## src/rtl/apb_bridge_controller.sv

```systemverilog
`default_nettype none
// ============================================================================
// Module      : apb_bridge_controller
// Description : APB-side sequencing FSM of the AHB2APB bridge. Generates APB
//               setup/enable phases and Hreadyout from the slave interface's
//               decoded transfer and pipelined address/data registers.
//               Optional macro APB_PREADY_WAIT_EN adds Pready wait states.
// Revision    : 1.0 - initial release
// ============================================================================
module apb_bridge_controller #(
    parameter int ADDR_W = 32,
    parameter int DATA_W = 32,
    parameter int NSEL   = 3
) (
    input  logic              Hclk,
    input  logic              Hreset,
    input  logic              valid,
    input  logic              Hwrite,
    input  logic              Hwritereg,
    input  logic [ADDR_W-1:0] Haddr,
    input  logic [ADDR_W-1:0] Haddr1,
    input  logic [ADDR_W-1:0] Haddr2,
    input  logic [DATA_W-1:0] Hwdata,
    input  logic [DATA_W-1:0] Hwdata1,
    input  logic [NSEL-1:0]   tempselx,
    input  logic              Pready,
    output logic              Hreadyout,
    output logic              Pwrite,
    output logic              Penable,
    output logic [NSEL-1:0]   Pselx,
    output logic [ADDR_W-1:0] Paddr,
    output logic [DATA_W-1:0] Pwdata
);

    typedef enum logic [2:0] {
        ST_IDLE     = 3'd0,
        ST_WWAIT    = 3'd1,
        ST_READ     = 3'd2,
        ST_WRITE    = 3'd3,
        ST_WRITEP   = 3'd4,
        ST_RENABLE  = 3'd5,
        ST_WENABLE  = 3'd6,
        ST_WENABLEP = 3'd7
    } state_t;

    state_t            r_state;
    state_t            w_state_nxt;
    logic [NSEL-1:0]   r_sel_d1;
    logic [NSEL-1:0]   r_sel_d2;

    logic              r_hreadyout, w_hreadyout;
    logic              r_pwrite,    w_pwrite;
    logic              r_penable,   w_penable;
    logic [NSEL-1:0]   r_pselx,     w_pselx;
    logic [ADDR_W-1:0] r_paddr,     w_paddr;
    logic [DATA_W-1:0] r_pwdata,    w_pwdata;
    logic              w_stall;

`ifdef APB_PREADY_WAIT_EN
    // Enable phases present Hreadyout low until the peripheral completes
    localparam logic c_en_hready = 1'b0;

    assign w_stall = !Pready && ((r_state == ST_RENABLE) ||
                                 (r_state == ST_WENABLE) ||
                                 (r_state == ST_WENABLEP));
`else
    localparam logic c_en_hready = 1'b1;

    logic w_unused_pready;
    assign w_unused_pready = Pready;
    assign w_stall         = 1'b0;
`endif

    always_comb begin
        w_state_nxt = r_state;
        w_hreadyout = r_hreadyout;
        w_pwrite    = r_pwrite;
        w_penable   = r_penable;
        w_pselx     = r_pselx;
        w_paddr     = r_paddr;
        w_pwdata    = r_pwdata;

        case (r_state)
            ST_IDLE, ST_WENABLE, ST_RENABLE: begin
                if (!valid)
                    w_state_nxt = ST_IDLE;
                else if (Hwrite)
                    w_state_nxt = ST_WWAIT;
                else
                    w_state_nxt = ST_READ;
            end
            ST_WWAIT:  w_state_nxt = valid ? ST_WRITEP : ST_WRITE;
            ST_WRITE:  w_state_nxt = valid ? ST_WENABLEP : ST_WENABLE;
            ST_WRITEP: w_state_nxt = ST_WENABLEP;
            ST_WENABLEP: begin
                if (!Hwritereg)
                    w_state_nxt = ST_READ;
                else if (valid)
                    w_state_nxt = ST_WRITEP;
                else
                    w_state_nxt = ST_WRITE;
            end
            ST_READ:   w_state_nxt = ST_RENABLE;
            default:   w_state_nxt = ST_IDLE;
        endcase

        if (w_stall) begin
            w_state_nxt = r_state;
            w_hreadyout = 1'b0;
        end else begin
            // Outputs take the entry values of the state being entered
            case (w_state_nxt)
                ST_IDLE, ST_WWAIT: begin
                    w_pselx     = '0;
                    w_penable   = 1'b0;
                    w_hreadyout = 1'b1;
                end
                ST_READ: begin
                    w_paddr     = Haddr;
                    w_pselx     = tempselx;
                    w_pwrite    = 1'b0;
                    w_penable   = 1'b0;
                    w_hreadyout = 1'b0;
                end
                ST_WRITE, ST_WRITEP: begin
                    // After a pipelined enable the pending write sits one stage deeper
                    if (r_state == ST_WENABLEP) begin
                        w_paddr  = Haddr2;
                        w_pselx  = r_sel_d2;
                        w_pwdata = Hwdata1;
                    end else begin
                        w_paddr  = Haddr1;
                        w_pselx  = r_sel_d1;
                        w_pwdata = Hwdata;
                    end
                    w_pwrite    = 1'b1;
                    w_penable   = 1'b0;
                    w_hreadyout = (w_state_nxt == ST_WRITE);
                end
                default: begin
                    w_penable   = 1'b1;
                    w_hreadyout = c_en_hready;
                end
            endcase
        end
    end

    always_ff @(posedge Hclk or posedge Hreset) begin
        if (Hreset) begin
            r_state     <= ST_IDLE;
            r_sel_d1    <= '0;
            r_sel_d2    <= '0;
            r_hreadyout <= 1'b1;
            r_pwrite    <= 1'b0;
            r_penable   <= 1'b0;
            r_pselx     <= '0;
            r_paddr     <= '0;
            r_pwdata    <= '0;
        end else begin
            r_state     <= w_state_nxt;
            r_sel_d1    <= tempselx;
            r_sel_d2    <= r_sel_d1;
            r_hreadyout <= w_hreadyout;
            r_pwrite    <= w_pwrite;
            r_penable   <= w_penable;
            r_pselx     <= w_pselx;
            r_paddr     <= w_paddr;
            r_pwdata    <= w_pwdata;
        end
    end

    assign Hreadyout = r_hreadyout;
    assign Pwrite    = r_pwrite;
    assign Penable   = r_penable;
    assign Pselx     = r_pselx;
    assign Paddr     = r_paddr;
    assign Pwdata    = r_pwdata;

endmodule
`default_nettype wire

```

## config.mk

```make
export PLATFORM = asap7
export DESIGN_NAME = apb_bridge_controller
export DESIGN_NICKNAME = d
export VERILOG_FILES = /design/src/rtl/apb_bridge_controller.sv
export SDC_FILE = /design/constraint.sdc
export NUM_CORES = 1
export LEC_CHECK = 0
export BUFFER_PORTS_ARGS = -buffer_cell BUFx2_ASAP7_75t_R
export CORE_ASPECT_RATIO = 0.75
export CORE_MARGIN = 1.2
export CORE_UTILIZATION = 45
export CORNER = WC
export CTS_CLUSTER_DIAMETER = 50
export CTS_CLUSTER_SIZE = 8
export DETAILED_ROUTE_END_ITERATION = 10
export PLACE_DENSITY = 0.78
export RECOVER_POWER = 50
export SYNTH_ARGS = -nofsm -noshare
export SYNTH_HDL_FRONTEND = slang
export SYNTH_SLANG_ARGS = --single-unit
```

## constraint.sdc

```tcl
# times in ps, capacitances in fF
create_clock -name Hclk -period 470 [get_ports Hclk]
set_input_delay 47 -clock Hclk [delete_from_list [all_inputs] [get_ports Hclk]]
set_output_delay 47 -clock Hclk [all_outputs]
set_load 1 [all_outputs]
```

==> After elaboration in Yosys (flattened, before gate mapping) <==
Index checks and enable logic that the tools add are counted.
Widths: inputs -> output; s select.
{ "classes": {"n_reduce_logical": 8, "n_lt_le_gt_ge": 0, "eq_ne": 11, "n_div": 0, "mul": 0, "bitwise": 0, "shift": 0, "add_sub_neg": 0, "mux": 14} }
{ "ops": {"columns": ["operator", "count"], "rows": [
  ["$mux 32", 2],
  ["$pmux 32 s2", 1],
  ["$pmux 3 s6", 1],
  ["$eq 3x3->1 const B", 5],
  ["$eq 3x2->1 const B", 4],
  ["$mux 3", 3],
  ["$pmux 3 s3", 1],
  ["$eq 3x1->1 const B", 2],
  ["$logic_not 3->1", 2],
  ["$reduce_or 5->1", 1],
  ["$mux 2", 2],
  ["$pmux 1 s2", 2],
  ["$reduce_or 2->1", 2],
  ["$reduce_bool 3->1", 1],
  ["$reduce_or 3->1", 1],
  ["$mux 1", 2],
  ["$reduce_bool 2->1", 1]
]} }
{ "totals": {"input_bits": 169, "wordCells": 42, "mem_bits_ro": 0, "register_bits": 79, "out_inout_bits": 70, "latchBits": 0, "ram_bits": 0, "mem_count": 0} }

==> Depth between registers and ports, before layout <==
Gate-level depths: netlist (run 1).
{ "depth": {"ltp_word": 6, "ltp_mapped": 9, "ltp_nobuf": 5} }

==> Worst setup path after synthesis (run 1) <==
Ideal clock, no wire load.
{ "synth_path": {"kind": "flip-flop to flip-flop", "startpoint": "reg r_state[2]", "endpoint": "reg r_paddr[17], in the netlist Paddr[17]", "setup_time_ps": 34.1, "t_arrival_ps": 365.8, "path_slack_ps": 70.1, "path_stages_with_launch": 10, "synth_period_minus_slack_ps": 399.9, "cell_sequence": "DFFASRHQNx1 BUFx6f OR2x2 OA21x2 BUFx12f NOR2x2 BUFx6f BUFx12f AO21x1 OA21x2"} }
{ "synth_via": {"elab_chain_len": 6} }
{ "synth_lines": {"columns": ["item", "line_no", "text"], "rows": [
  ["start: declaration", "46", "state_t r_state;"],
  ["start signal: assignment", "160", "r_state <= w_state_nxt;"],
  ["$eq 3x3->1 or $logic_not 3->1 (tied branches)", "83", "case (r_state)"],
  ["$reduce_or 3->1", "83", null],
  ["$pmux 3 s6", "83", null],
  ["$eq 3x2->1 or $eq 3x3->1 (tied branches)", "112", "case (w_state_nxt)"],
  ["$reduce_or 2->1", "112", null],
  ["$pmux 32 s2 or $reduce_bool 2->1 (tied branches)", null, null],
  ["end signal: assignment", "167", "r_paddr <= w_paddr;"],
  ["end: declaration", "55", "logic [ADDR_W-1:0] r_paddr, w_paddr;"]
]} }
Several ways; a longest one is shown, not always the timed one.
A chain may end at the register's enable or synchronous reset.

==> Worst setup path in the final report (run 1) <==
{ "layout_path": {"startpoint": "reg r_state[0]", "endpoint": "reg r_pwdata[5], in the netlist Pwdata[5]"} }
{ "layout_via": {"elab_chain_len": 5} }
{ "layout_lines": {"columns": ["item", "line_no", "text"], "rows": [
  ["$eq 3x3->1 or $logic_not 3->1 (tied branches)", "83", null],
  ["$reduce_or 3->1", "83", null],
  ["$pmux 3 s6", "83", null],
  ["$eq 3x2->1 or $eq 3x3->1 (tied branches)", "112", null],
  ["$reduce_or 2->1", "112", null],
  ["end signal: assignment", "168", "r_pwdata <= w_pwdata;"],
  ["end: declaration", "56", "logic [DATA_W-1:0] r_pwdata, w_pwdata;"]
]} }
Several ways; a longest one is shown, not always the timed one.

==> impl_summary.md, run 1 <==
Outcome
The run finished, with violations left. The checks that failed: slew limit.

Die
For this configuration, the core starts out at a cell density of 46.4%. The count of boundary I/O pins is 239. The floorplan step defined a core boundary enclosing 159 um^2.

The die is 13.5 um tall. The die is 17.2 um wide. The row count is 40. The floorplan die area is 231 um^2.

Min path
The source of the worst hold timing path is valid. The classification of the worst-slack hold path is in2reg. The worst hold path terminates at Hreadyout. The number of cells on the worst hold path is 3.

CTS
At the later pin of the worst-skew pair, clock insertion delay measures 92 ps. The cell at the root of the clock tree is BUFx4_ASAP7_75t_R. Clock-pin slew was measured on the worst setup and hold paths at 37 ps.

The clock tree from TritonCTS is built. The number of clock sinks is 79. No sink is reached through more buffers than the 2 on the longest clock path. The H-tree level count is 3. In this run, CTS created clock tree buffers numbering 9.

Setup path
The cell family with the largest share of critical-path delay is simple AND/OR/NAND/NOR gates. The start-to-end type of the worst setup path is reg2reg. The critical path launch point type is a register. The worst stage delay on the critical path is 142 ps. The worst register-to-register path ends at Pwdata[5]. The critical path goes through OR3x1 > BUFx2 > AND2x2 > AO21x1 > OR2x2 > OA21x2. The arrival time at the worst endpoint is 537 ps. The worst register-to-register path has a depth of 6. The number of buffer and inverter stages on the critical path is 1. The worst setup path is captured at a register. Across all register-to-register paths, the minimum setup slack is 19 ps.

The worst endpoint required time is 556 ps. The master of the slowest instance on the critical path is DFFASRHQNx1_ASAP7_75t_R. The largest fanout on the critical path is 26. The startpoint identified for the worst register-to-register timing path is r_state[0].

Drt
The average wire per standard cell is 1.86 um. The remaining number of nets flagged by the antenna check after routing is 0. After detailed routing, the number of vias per cell comes to 6.35. The via total after detailed routing is 6143. The sum of routed wire length over all layers is 1.80 mm. The pre-antenna-repair detailed-routing pass consisted of 3 iterations. For this block, the initial DRC count from the detailed router was 96. The detailed-route DRC error count is 0.

Logic synthesis
After Yosys synthesis, and, or, nand and nor cells account for 18.0% of the synthesized area. The xor/xnor share of the synthesized area is 0.218%. The cell taking the most area after synthesis is DFFASRHQNx1_ASAP7_75t_R.

For this run, the number of Yosys warnings is 1. The combinational family with the most area after synthesis is compound AO/OA/AOI/OAI gates. The fraction of the yosys area taken by sequential cells is 40.7%. The async set-or-reset flop fraction in the synthesized netlist is 100%. The number of standard cells after synthesis is 575. After synthesis, the netlist uses 29 different library cells. Yosys attributes the largest share of cell area to DFFASRHQNx1_ASAP7_75t_R, OA21x2_ASAP7_75t_R, AO21x1_ASAP7_75t_R. Of the total synthesized cell area, the portion taken by full adders, half adders and majority gates is 0.178%. Averaged over all synthesized cells, the footprint is 0.128 um^2. The synthesized design contains 79 register bits. The combined area of all synthesized cells is 73.6 um^2. Summing the areas of all compound-gate instances in the mapped netlist gives 28.9% of the synthesized area. The commonest register cell after synthesis is DFFASRHQNx1_ASAP7_75t_R. Summed over its instances, the top area cell type makes up 40.7% of the synthesized netlist area.

Placed design
In this run the cell area measured after placement is 93.4 um^2. At the end of routability-driven placement, the weighted congestion stood at 0.520. Buffers placed on the I/O ports in this run total 237.

The placed wire-length estimate is 1.42 mm. The worst-case setup slack after placement is 6.12 ps.

Layout
The layout cell share with drive strength beyond 1 is 54.5%. After routing the design area is 95.8 um^2. The total inserted antenna cells is 0. The layout net count is 1052.

The area overhead of the layout relative to synthesis is 30.2%. Fill cells in the final layout number 947.

STA
The share of the cycle needed by the critical path after routing is 95.9%. Static timing analysis puts the maximum clock frequency at 2.22 GHz. Setup repair after global routing left no endpoint under its margin. For the final database, setup skew stands at 6.10 ps. The final critical-path setup slack is 19.2 ps. The worst path in the final design needs a cycle of 451 ps, including I/O delays and setup.

For the final routed database, the setup TNS stands at 0 ps. The worst pin sits at a relative slew slack of -66.0%. The worst-case hold slack is 7.41 ps.

Setup violations remaining at the end of the flow were counted as 0. For the pin with the worst max-slew slack, the measured transition is 531 ps. The final count of hold timing violations came to 0. The final-report max-slew violation count is 40.

Power
The post-layout total power is 1.06 mW. For this design the static power due to leakage is 965 nW. VDD sags by at most 4.48 mV. In this run the power density over the cells is 11100 nW/um^2.

Global routing
The global-route wire length before repair is 2.83 mm. The overall global routing resource usage is 9.29%. The pin count of the biggest net entering global routing is 42.

The via count of the first global-routing pass is 5630. The total overflow left after global routing is 0.

Job
The number of violations of the max-capacitance limit is 0.
==> worst min-delay path, cell delays in order <==
cell	delay, ps
BUFx2_ASAP7_75t_R	19
BUFx2_ASAP7_75t_R	39
AOI21x1_ASAP7_75t_R	20
==> per-stage QoR <==
stage | util, % | cells
6_report | 60.4 | 967
3_3_place_gp | 58.9 | 941
5_1_grt | 60.4 | 967
4_1_cts | 60.3 | 964
2_1_floorplan | - | 653
3_5_place_dp | 58.9 | 941
==> logic make-up (layout without fill, tap and decap cells) <==
logic type               after synthesis  in the layout
other                                  1             79
AO/OA/AOI/OAI                        217            217
adder cells (fa/ha/maj)                1              1
flip-flops                            79             79
buffers and inverters                128            362
AND/OR/NAND/NOR                      148            148
XOR/XNOR                               1              1
==> routing by layer <==
metal | wire length [um] | part of all wire (%) | GRT usage [%]
M3 | 747 | 42 | 16.1
M7 | 0 | 0 | 0
M6 | 0 | 0 | 0
M4 | 228 | 13 | 4.12
M2 | 694 | 39 | 22.0
M5 | 124 | 6.9 | 3.73
==> synth_stat cells, types with 4 or more instances <==
master,n
AO21x1_ASAP7_75t_R,100
OA21x2_ASAP7_75t_R,99
INVx1_ASAP7_75t_R,82
DFFASRHQNx1_ASAP7_75t_R,79
AND2x2_ASAP7_75t_R,65
NAND2x1_ASAP7_75t_R,36
OR2x2_ASAP7_75t_R,31
BUFx2_ASAP7_75t_R,19
BUFx3_ASAP7_75t_R,11
BUFx6f_ASAP7_75t_R,8
AOI21x1_ASAP7_75t_R,5
BUFx12f_ASAP7_75t_R,5
AO32x1_ASAP7_75t_R,4
NOR2x1_ASAP7_75t_R,4
OAI21x1_ASAP7_75t_R,4
==> where the power goes <==
group          internal, mW  switching [mW]  total (mW)
Sequential            0.277          0.0390       0.316
Combinational         0.349           0.300       0.650
Clock                0.0431          0.0534      0.0965
==> how the worst max path moves through the flow <==
stage	from	to	cells after the start
finish	r_state[0]	Pwdata[5]	6
global route	r_state[0]	Pwdata[1]	6
CTS	r_state[2]	Paddr[31]	6
detailed placement	r_state[2]	Paddr[14]	6
global placement	r_state[2]	Paddr[12]	6
floorplan	r_state[2]	Paddr[17]	9
==> layout make-up <==
class / instances / area, um^2 / share of cell area, %
multi-input combinational: 367 / 34.8 / 36.4
sequential: 79 / 29.9 / 31.3
timing repair buffer: 265 / 20.0 / 20.9
inverter: 82 / 3.59 / 3.74
tie: 79 / 3.46 / 3.61
tap: 80 / 2.33 / 2.44
clock buffer: 11 / 1.30 / 1.35
clock inverter: 4 / 0.350 / 0.365
==> cell usage in the layout (no fill, tap or decap), drive strengths merged, types with 4 or more instances in the layout <==
| cell type | Yosys | routed |
|---|---|---|
| BUF | 46 | 276 |
| AO21 | 100 | 100 |
| OA21 | 99 | 99 |
| INV | 82 | 86 |
| DFFASRHQN | 79 | 79 |
| TIEHI | 1 | 79 |
| AND2 | 65 | 65 |
| NAND2 | 36 | 36 |
| OR2 | 35 | 35 |
| AOI21 | 5 | 5 |
| NOR2 | 5 | 5 |
| AO32 | 4 | 4 |
| OAI21 | 4 | 4 |
==> state kept, by name, summed over array words and instances, names as in the netlist <==
signal / cells
r_state: 3
r_sel_d1: 3
r_sel_d2: 3
Paddr: 32
Penable: 1
Pselx: 3
Pwrite: 1
Hreadyout: 1
Pwdata: 32
==> repair_timing <==
item                                   CTS  global route
endpoints found under the hold margin   36             1
setup endpoints to repair                0            34
resized for setup                        0             0
hold buffers                             8             1
setup buffers                            0             2
Note: power is estimated with default switching activity, not from simulation.
==> run 2: changes to the inputs <==
- BUFFER_PORTS_ARGS: -buffer_cell BUFx2_ASAP7_75t_R -> not set
- CORE_UTILIZATION: 45 -> 48
- DONT_BUFFER_PORTS: not set -> 1
- PLACE_DENSITY: 0.78 -> 0.68
==> impl_summary.md, run 2 (synthesis gave the netlist of run 1 again) <==
Setup path
The start-to-end type of the worst setup path is reg2reg. The arrival time at the worst endpoint is 545 ps (+9 ps). The critical path launch point type is a register. The worst endpoint required time was 559 ps (+3 ps). The largest fanout on the critical path was 29 (+12%). STA classifies the critical path endpoint as a register. The number of cells on the worst reg-to-reg path came to 7 (+1).

Global routing
The M3 global-route usage is 16.1% (-0.088 points). The overall global routing resource usage was 9.04% (-0.25 points). The global-route wire length before repair was 2.59 mm (-8.4%). The pin count of the biggest net entering global routing came to 39 (-7.1%).

M2 is the most crowded layer. The via count of the first global-routing pass came to 5080 (-9.8%). The M4 usage came to 3.70% (-0.42 points). The leftover overflow at the end of global routing came to 0 (unchanged).

The M2 usage came to 20.1% (-1.9 points).

Drt
The detailed-route DRC error count is 0 (unchanged). The via total after detailed routing was 5482 (-11%). The total M4 wirelength after detailed routing came to 192 um (-16%). The average wire per standard cell is 2.17 um (+17%). The ratio of routed vias to standard cells was 6.89 (+8.4%). The routed length on M2 is 622 um (-10%). The first-pass detailed-route iteration total is 3 (unchanged).

The M3 wirelength from detailed routing was 765 um (+2.4%). The sum of routed wire length over all layers is 1.73 mm (-3.8%). The violation count after the first detailed-route iteration is 92 (-4.2%). The remaining number of nets flagged by the antenna check after routing was 0 (unchanged).

Layout
The total inserted antenna cells is 0 (unchanged). The utilization of the core after routing is 55.7% (-4.7 points). The most common cell after layout, fill and taps aside is AO21x1_ASAP7_75t_R. Compared with the post-synthesis result, the final layout area differs by 13.1%. The fill cell total of the finished layout was 812 (-14%). In the layout the commonest cells are AO21x1_ASAP7_75t_R, OA21x2_ASAP7_75t_R, BUFx2_ASAP7_75t_R. The layout net count is 882 (-16%). The layout cell share with drive strength beyond 1 came to 43.7% (-11 points).

CTS
The number of buffers created by CTS was 9 (unchanged). The clock tree from TritonCTS is built. The cell at the root of the clock tree is BUFx4_ASAP7_75t_R. The register clock-pin slew on the reported worst setup and hold paths is 38 ps (about the same). The buffer depth of the longest clock path came to 2 (unchanged). The H-tree level count was 3 (unchanged). The clock latency at the later pin of the worst-skew pair is 93 ps (about the same). The post-cts repair resize count is 0 (unchanged). The number of clock sinks came to 79 (unchanged).

STA
Setup repair after global routing left no endpoint under its margin. The final count of hold timing violations was 0 (unchanged). The post-route setup TNS is 0 ps (unchanged). The transition time at the pin with the least slew margin was 248 ps (-283 ps). The number of endpoints failing setup at the final stage came to 0 (unchanged).

The clock skew is 5.67 ps (-0.426 ps). The worst-case hold slack was 8.31 ps (+0.896 ps). The final-report max-slew violation count is 0 (-100%).

The worst-case headroom to the max-slew limit is 22.6% (+89 points). The highest clock rate came to 2.19 GHz (-1.3%). The clock period minus final worst setup slack was 456 ps (+5.73 ps). The share of the cycle needed by the critical path after routing is 97.1% (+1.2 points).

Outcome
The run finished with clean final reports.

Die
The width of the die is 16.7 um (-2.7%). The count of boundary I/O pins is 239 (unchanged). The core area was 150 um^2 (-5.7%). The effective utilization at floorplan is 49.2% (+2.8 points).

The floorplan die height is 13.1 um (-2.6%). The floorplan die area is 219 um^2 (-5.3%). The row count was 39 (-2.5%).

Power
The total power density per cell area is 11800 nW/um^2 (+6.3%). The worst ir drop on vdd was 4.27 mV (-4.8%). The leakage power total was 807 nW (-16%).

Placed design
The placed wire-length estimate is 1.30 mm (-8.0%). The final RePlAce weighted congestion is 0.549 (+5.7%). The count of port buffers added during placement is 0 (-100%).

Min path
The number of cells on the worst hold path was 3 (unchanged). The classification of the worst-slack hold path is in2reg.

Job
The number of violations of the max-capacitance limit came to 0 (unchanged).
[run 2: changes by cell type in the layout (fill, tap and decap cells not counted)]
cell and change:
BUFx2_ASAP7_75t_R -170, INVx4_ASAP7_75t_R +1, BUFx5_ASAP7_75t_R -2, INVx6_ASAP7_75t_R +1, BUFx8_ASAP7_75t_R -1, BUFx10_ASAP7_75t_R -1
BUFx6f_ASAP7_75t_R +1, BUFx3_ASAP7_75t_R +2
[run 2: worst paths after layout]
kind / start / slack, ps / to
min reg2reg: r_sel_d1[2] / 77 / r_sel_d2[2]
max: r_state[2] / 14 / Pwdata[25]
max in group asynchronous: Hreset / 280 / Pwdata[11]
max reg2reg: r_state[2] / 14 / Pwdata[25]
min in group asynchronous: Hreset / 56 / Hreadyout
min: Haddr[30] / 8 / Paddr[30]
[run 2: repair_timing]
item | in CTS | in global routing
hold buffers | 30 | 41
setup buffers | 0 | 4
hold endpoints to repair | 57 | 41
setup endpoints to repair | 0 | 4
[run 2: cell type report]
| cell class | instances | area (um^2) | area share, % |
|---|---|---|---|
| flip-flops and latches | 79 | 29.9 | 36.0 |
| repair buffers | 95 | 7.61 | 9.14 |
| clock inverters | 6 | 0.554 | 0.665 |
| well taps | 78 | 2.27 | 2.73 |
| clock buffers | 10 | 0.991 | 1.19 |
| inverters | 82 | 3.59 | 4.31 |
| multi-input cells | 367 | 34.8 | 41.8 |
| tie cells | 79 | 3.46 | 4.15 |
[run 2: worst max-delay path, stage by stage, from the launching register on]
cell and delay (ps):
DFFASRHQNx1_ASAP7_75t_R 131, BUFx3_ASAP7_75t_R 48, OR3x1_ASAP7_75t_R 50, BUFx3_ASAP7_75t_R 59, AND2x2_ASAP7_75t_R 52, AO21x1_ASAP7_75t_R 33
OR2x2_ASAP7_75t_R 35, OA21x2_ASAP7_75t_R 27
[run 2: routing by layer]
layer / vias up / part of all wire (%)
M1: 2036 / -
M2: 2863 / 36
M3: 430 / 44
M4: 153 / 11
M5: 0 / 8.5
M6: 0 / 0
M7: - / 0
[run 2: power by group]
part	leakage [nW]	switching (mW)	internal [mW]
logic	576	0.282	0.290
clock network	25.0	0.0565	0.0343
registers	206	0.0405	0.277
total	807	0.379	0.602
[run 2: stage by stage]
stage / total power, mW / instance area, um^2 / setup slack [ps] / std cells
final: 0.982 / 83.3 / 13.5 / 796
after floorplan: 0.873 / 77.0 / 70.1 / 653
after detailed placement: 0.879 / 76.2 / 11.9 / 705
after global routing: 1.02 / 83.3 / 7.42 / 796
after global placement: 0.871 / 76.2 / 21.0 / 705
after CTS: 0.977 / 80.0 / 10.0 / 751
==> run 3: changes to the inputs <==
--- a/config.mk
+++ b/config.mk
@@ -15,3 +15,3 @@
 export DONT_BUFFER_PORTS = 1
-export PLACE_DENSITY = 0.68
+export PLACE_DENSITY = 0.65
 export RECOVER_POWER = 50
==> constraint.sdc (replaced) <==
# times in ps, capacitances in fF
create_clock -name Hclk -period 460 [get_ports Hclk]
set_input_delay 23 -clock Hclk [delete_from_list [all_inputs] [get_ports Hclk]]
set_output_delay 23 -clock Hclk [all_outputs]
set_load 1 [all_outputs]
==> impl_summary.md, run 3 (synthesis gave the netlist of run 1 again) <==
Outcome
The flow ran to the end, and the final reports show no timing, DRC or antenna violations.

Layout
The total inserted antenna cells is 0 (unchanged). The library cell used most frequently in the layout, excluding fill and tap cells, is BUFx2_ASAP7_75t_R. The multi-input logic area came to 34.8 um^2 (unchanged).

The layout net count was 952 (+7.9%). The top cell types in the final layout, fill and taps aside, are BUFx2_ASAP7_75t_R, AO21x1_ASAP7_75t_R, OA21x2_ASAP7_75t_R. The filler-free cell count of the finished design came to 866 (+8.8%). The layout cell share with drive strength beyond 1 is 48.7% (+5.0 points). The area overhead of the layout relative to synthesis is 20.3%. The fill cell total of the finished layout is 839 (+3.3%). The sequential standard cell area was 29.9 um^2 (unchanged). The utilization of the core after routing was 59.2% (+3.5 points).

Setup path
The arrival time at the worst endpoint is 516 ps (-29 ps). The cell repeated most along the worst path is AO21x1_ASAP7_75t_R. The number of cells on the worst reg-to-reg path is 8 (+1). The worst stage delay on the critical path came to 123 ps (-8 ps). The critical path is of the reg2reg type. The worst endpoint required time is 524 ps (-34 ps).

The largest fanout on the critical path came to 35 (+21%). The cell family with the largest share of critical-path delay is buffers and inverters. The launch point of the worst reg-to-reg path is r_state[1]. The number of buffer and inverter stages on the critical path came to 3 (+1). The slack of the worst reg-to-reg path is 9 ps (-5 ps). The signal on the critical path passes through BUFx3 > NOR3x1 > BUFx10 > AND2x2 > AO21x1 > AO21x1 > BUFx2 > OA21x2. The endpoint type of the worst setup path is a register.

The master of the slowest instance on the critical path is DFFASRHQNx1_ASAP7_75t_R. The critical path launch point type is a register. The endpoint of the worst register-to-register path is Paddr[2].

Global routing
The global-route wire length before repair was 2.74 mm (+5.7%). The via count of the first global-routing pass was 5467 (+7.6%). The leftover overflow at the end of global routing is 0 (unchanged). The overall global routing resource usage is 9.56% (+0.51 points). The pin count of the biggest net entering global routing was 47 (+21%).

STA
The clock skew is 6.54 ps (+0.872 ps). The transition time at the pin with the least slew margin came to 317 ps (+69.5 ps). The share of the cycle needed by the critical path after routing is 98.1% (+1.0 points). The worst-case headroom to the max-slew limit is 0.886% (-22 points).

The number of endpoints failing setup at the final stage was 0 (unchanged). The post-route setup TNS is 0 ps (unchanged). Setup repair after global routing left no endpoint under its margin.

The highest clock rate is 2.22 GHz (+1.1%). The final critical-path setup slack is 8.57 ps (-4.94 ps). The final-report max-slew violation count is 0 (unchanged). The final count of hold timing violations is 0 (unchanged). The clock period minus final worst setup slack came to 451 ps (-5.06 ps).

Drt
The first-pass detailed-route iteration total came to 4 (+1). The average wire per standard cell was 2.08 um (-4.2%). The sum of routed wire length over all layers is 1.80 mm (+4.2%).

The via total after detailed routing is 5754 (+5.0%). The ratio of routed vias to standard cells was 6.64 (-3.5%). The violation count after the first detailed-route iteration came to 126 (+37%). The remaining number of nets flagged by the antenna check after routing was 0 (unchanged). The detailed-route DRC error count is 0 (unchanged).

Placed design
The placed wire-length estimate is 1.27 mm (-2.9%). The final RePlAce weighted congestion was 0.546 (-0.62%). The worst-case setup slack after placement is 17.8 ps (+5.93 ps). The number of placed instances with taps included is 707 (+0.28%). The count of port buffers added during placement was 0 (unchanged).

Min path
The worst hold path terminates at r_state[0]. The worst hold path begins at Hwrite. The worst hold path belongs to the class in2reg. The number of cells on the worst hold path came to 3 (unchanged).

Power
The worst ir drop on vdd was 3.32 mV (-22%). The post-layout total power was 1.02 mW (+4.1%). The leakage power total is 873 nW (+8.2%). The total power density per cell area is 11500 nW/um^2 (-2.1%).

Die
The count of boundary I/O pins was 239 (unchanged). The row count is 39 (unchanged). The floorplan die area is 219 um^2 (unchanged).

The width of the die came to 16.7 um (unchanged). The floorplan die height is 13.1 um (unchanged). The core area is 150 um^2 (unchanged). The effective utilization at floorplan came to 49.2% (unchanged).

CTS
TritonCTS built the clock tree. The buffer depth of the longest clock path is 2 (unchanged). The clock latency at the later pin of the worst-skew pair came to 94 ps (about the same). The number of buffers created by CTS is 9 (unchanged).

The cell at the root of the clock tree is BUFx4_ASAP7_75t_R. The register clock-pin slew on the reported worst setup and hold paths is 38 ps (about the same). The number of clock sinks was 79 (unchanged). The H-tree level count is 3 (unchanged).

Job
The number of violations of the max-capacitance limit is 0 (unchanged).
[run 3: cell count changes in the layout (fill, tap and decap cells not counted)]
cell	change
BUFx2_ASAP7_75t_R	+70
BUFx6f_ASAP7_75t_R	-3
BUFx5_ASAP7_75t_R	+2
INVx6_ASAP7_75t_R	-2
BUFx10_ASAP7_75t_R	+1
BUFx3_ASAP7_75t_R	-1
BUFx4_ASAP7_75t_R	+1
CKINVDCx5p33_ASAP7_75t_R	+1
INVx5_ASAP7_75t_R	+1
[run 3: final cells by class]
class | instances | share of cell area, %
multi-input cells | 367 | 39.3
flip-flops and latches | 79 | 33.8
clock buffers | 10 | 1.12
inverters | 82 | 4.05
clock inverters | 6 | 0.840
tie cells | 79 | 3.90
well taps | 78 | 2.57
repair buffers | 165 | 14.4
[run 3: layer usage]
metal,routed length [um],part of all wire [%],GRT usage [%]
M7,0,0,0
M6,0,0,0
M5,152,8.5,5.08
M4,216,12,4.11
M3,784,44,17.5
M2,645,36,20.7
[run 3: worst max path at each step]
stage | from | endpoint | depth (start not counted)
final | r_state[1] | Paddr[2] | 8
after global routing | r_state[0] | Pselx[2] | 7
after CTS | r_state[1] | Paddr[1] | 8
after detailed placement | r_state[1] | Paddr[15] | 7
after global placement | r_state[0] | Pselx[0] | 7
after floorplan | r_state[2] | Paddr[17] | 9
[run 3: metrics by stage]
stage          hold WS (ps)  instance area, um^2
2_1_floorplan          4.14                 77.0
3_3_place_gp           4.33                 76.4
3_5_place_dp           4.31                 76.4
4_1_cts               0.264                 87.2
5_1_grt             0.00767                 88.6
6_report               5.20                 88.6
[run 3: tightest hold or removal path, delay by kind of cell]
| kind | cells | cell delay [ps] |
|---|---|---|
| AOI/OAI and AO/OA | 1 | 26 |
| and+or+nand+nor | 2 | 75 |
[run 3: repair_timing]
action | CTS | global route
endpoints found under the setup margin | 0 | 14
setup buffers | 0 | 0
endpoints found under the hold margin | 122 | 17
hold buffers | 123 | 20
[run 3: report_power, final]
part | total (mW) | internal [mW] | switching, mW
registers | 0.324 | 0.283 | 0.0404
clock network | 0.0927 | 0.0348 | 0.0578
logic | 0.606 | 0.311 | 0.294
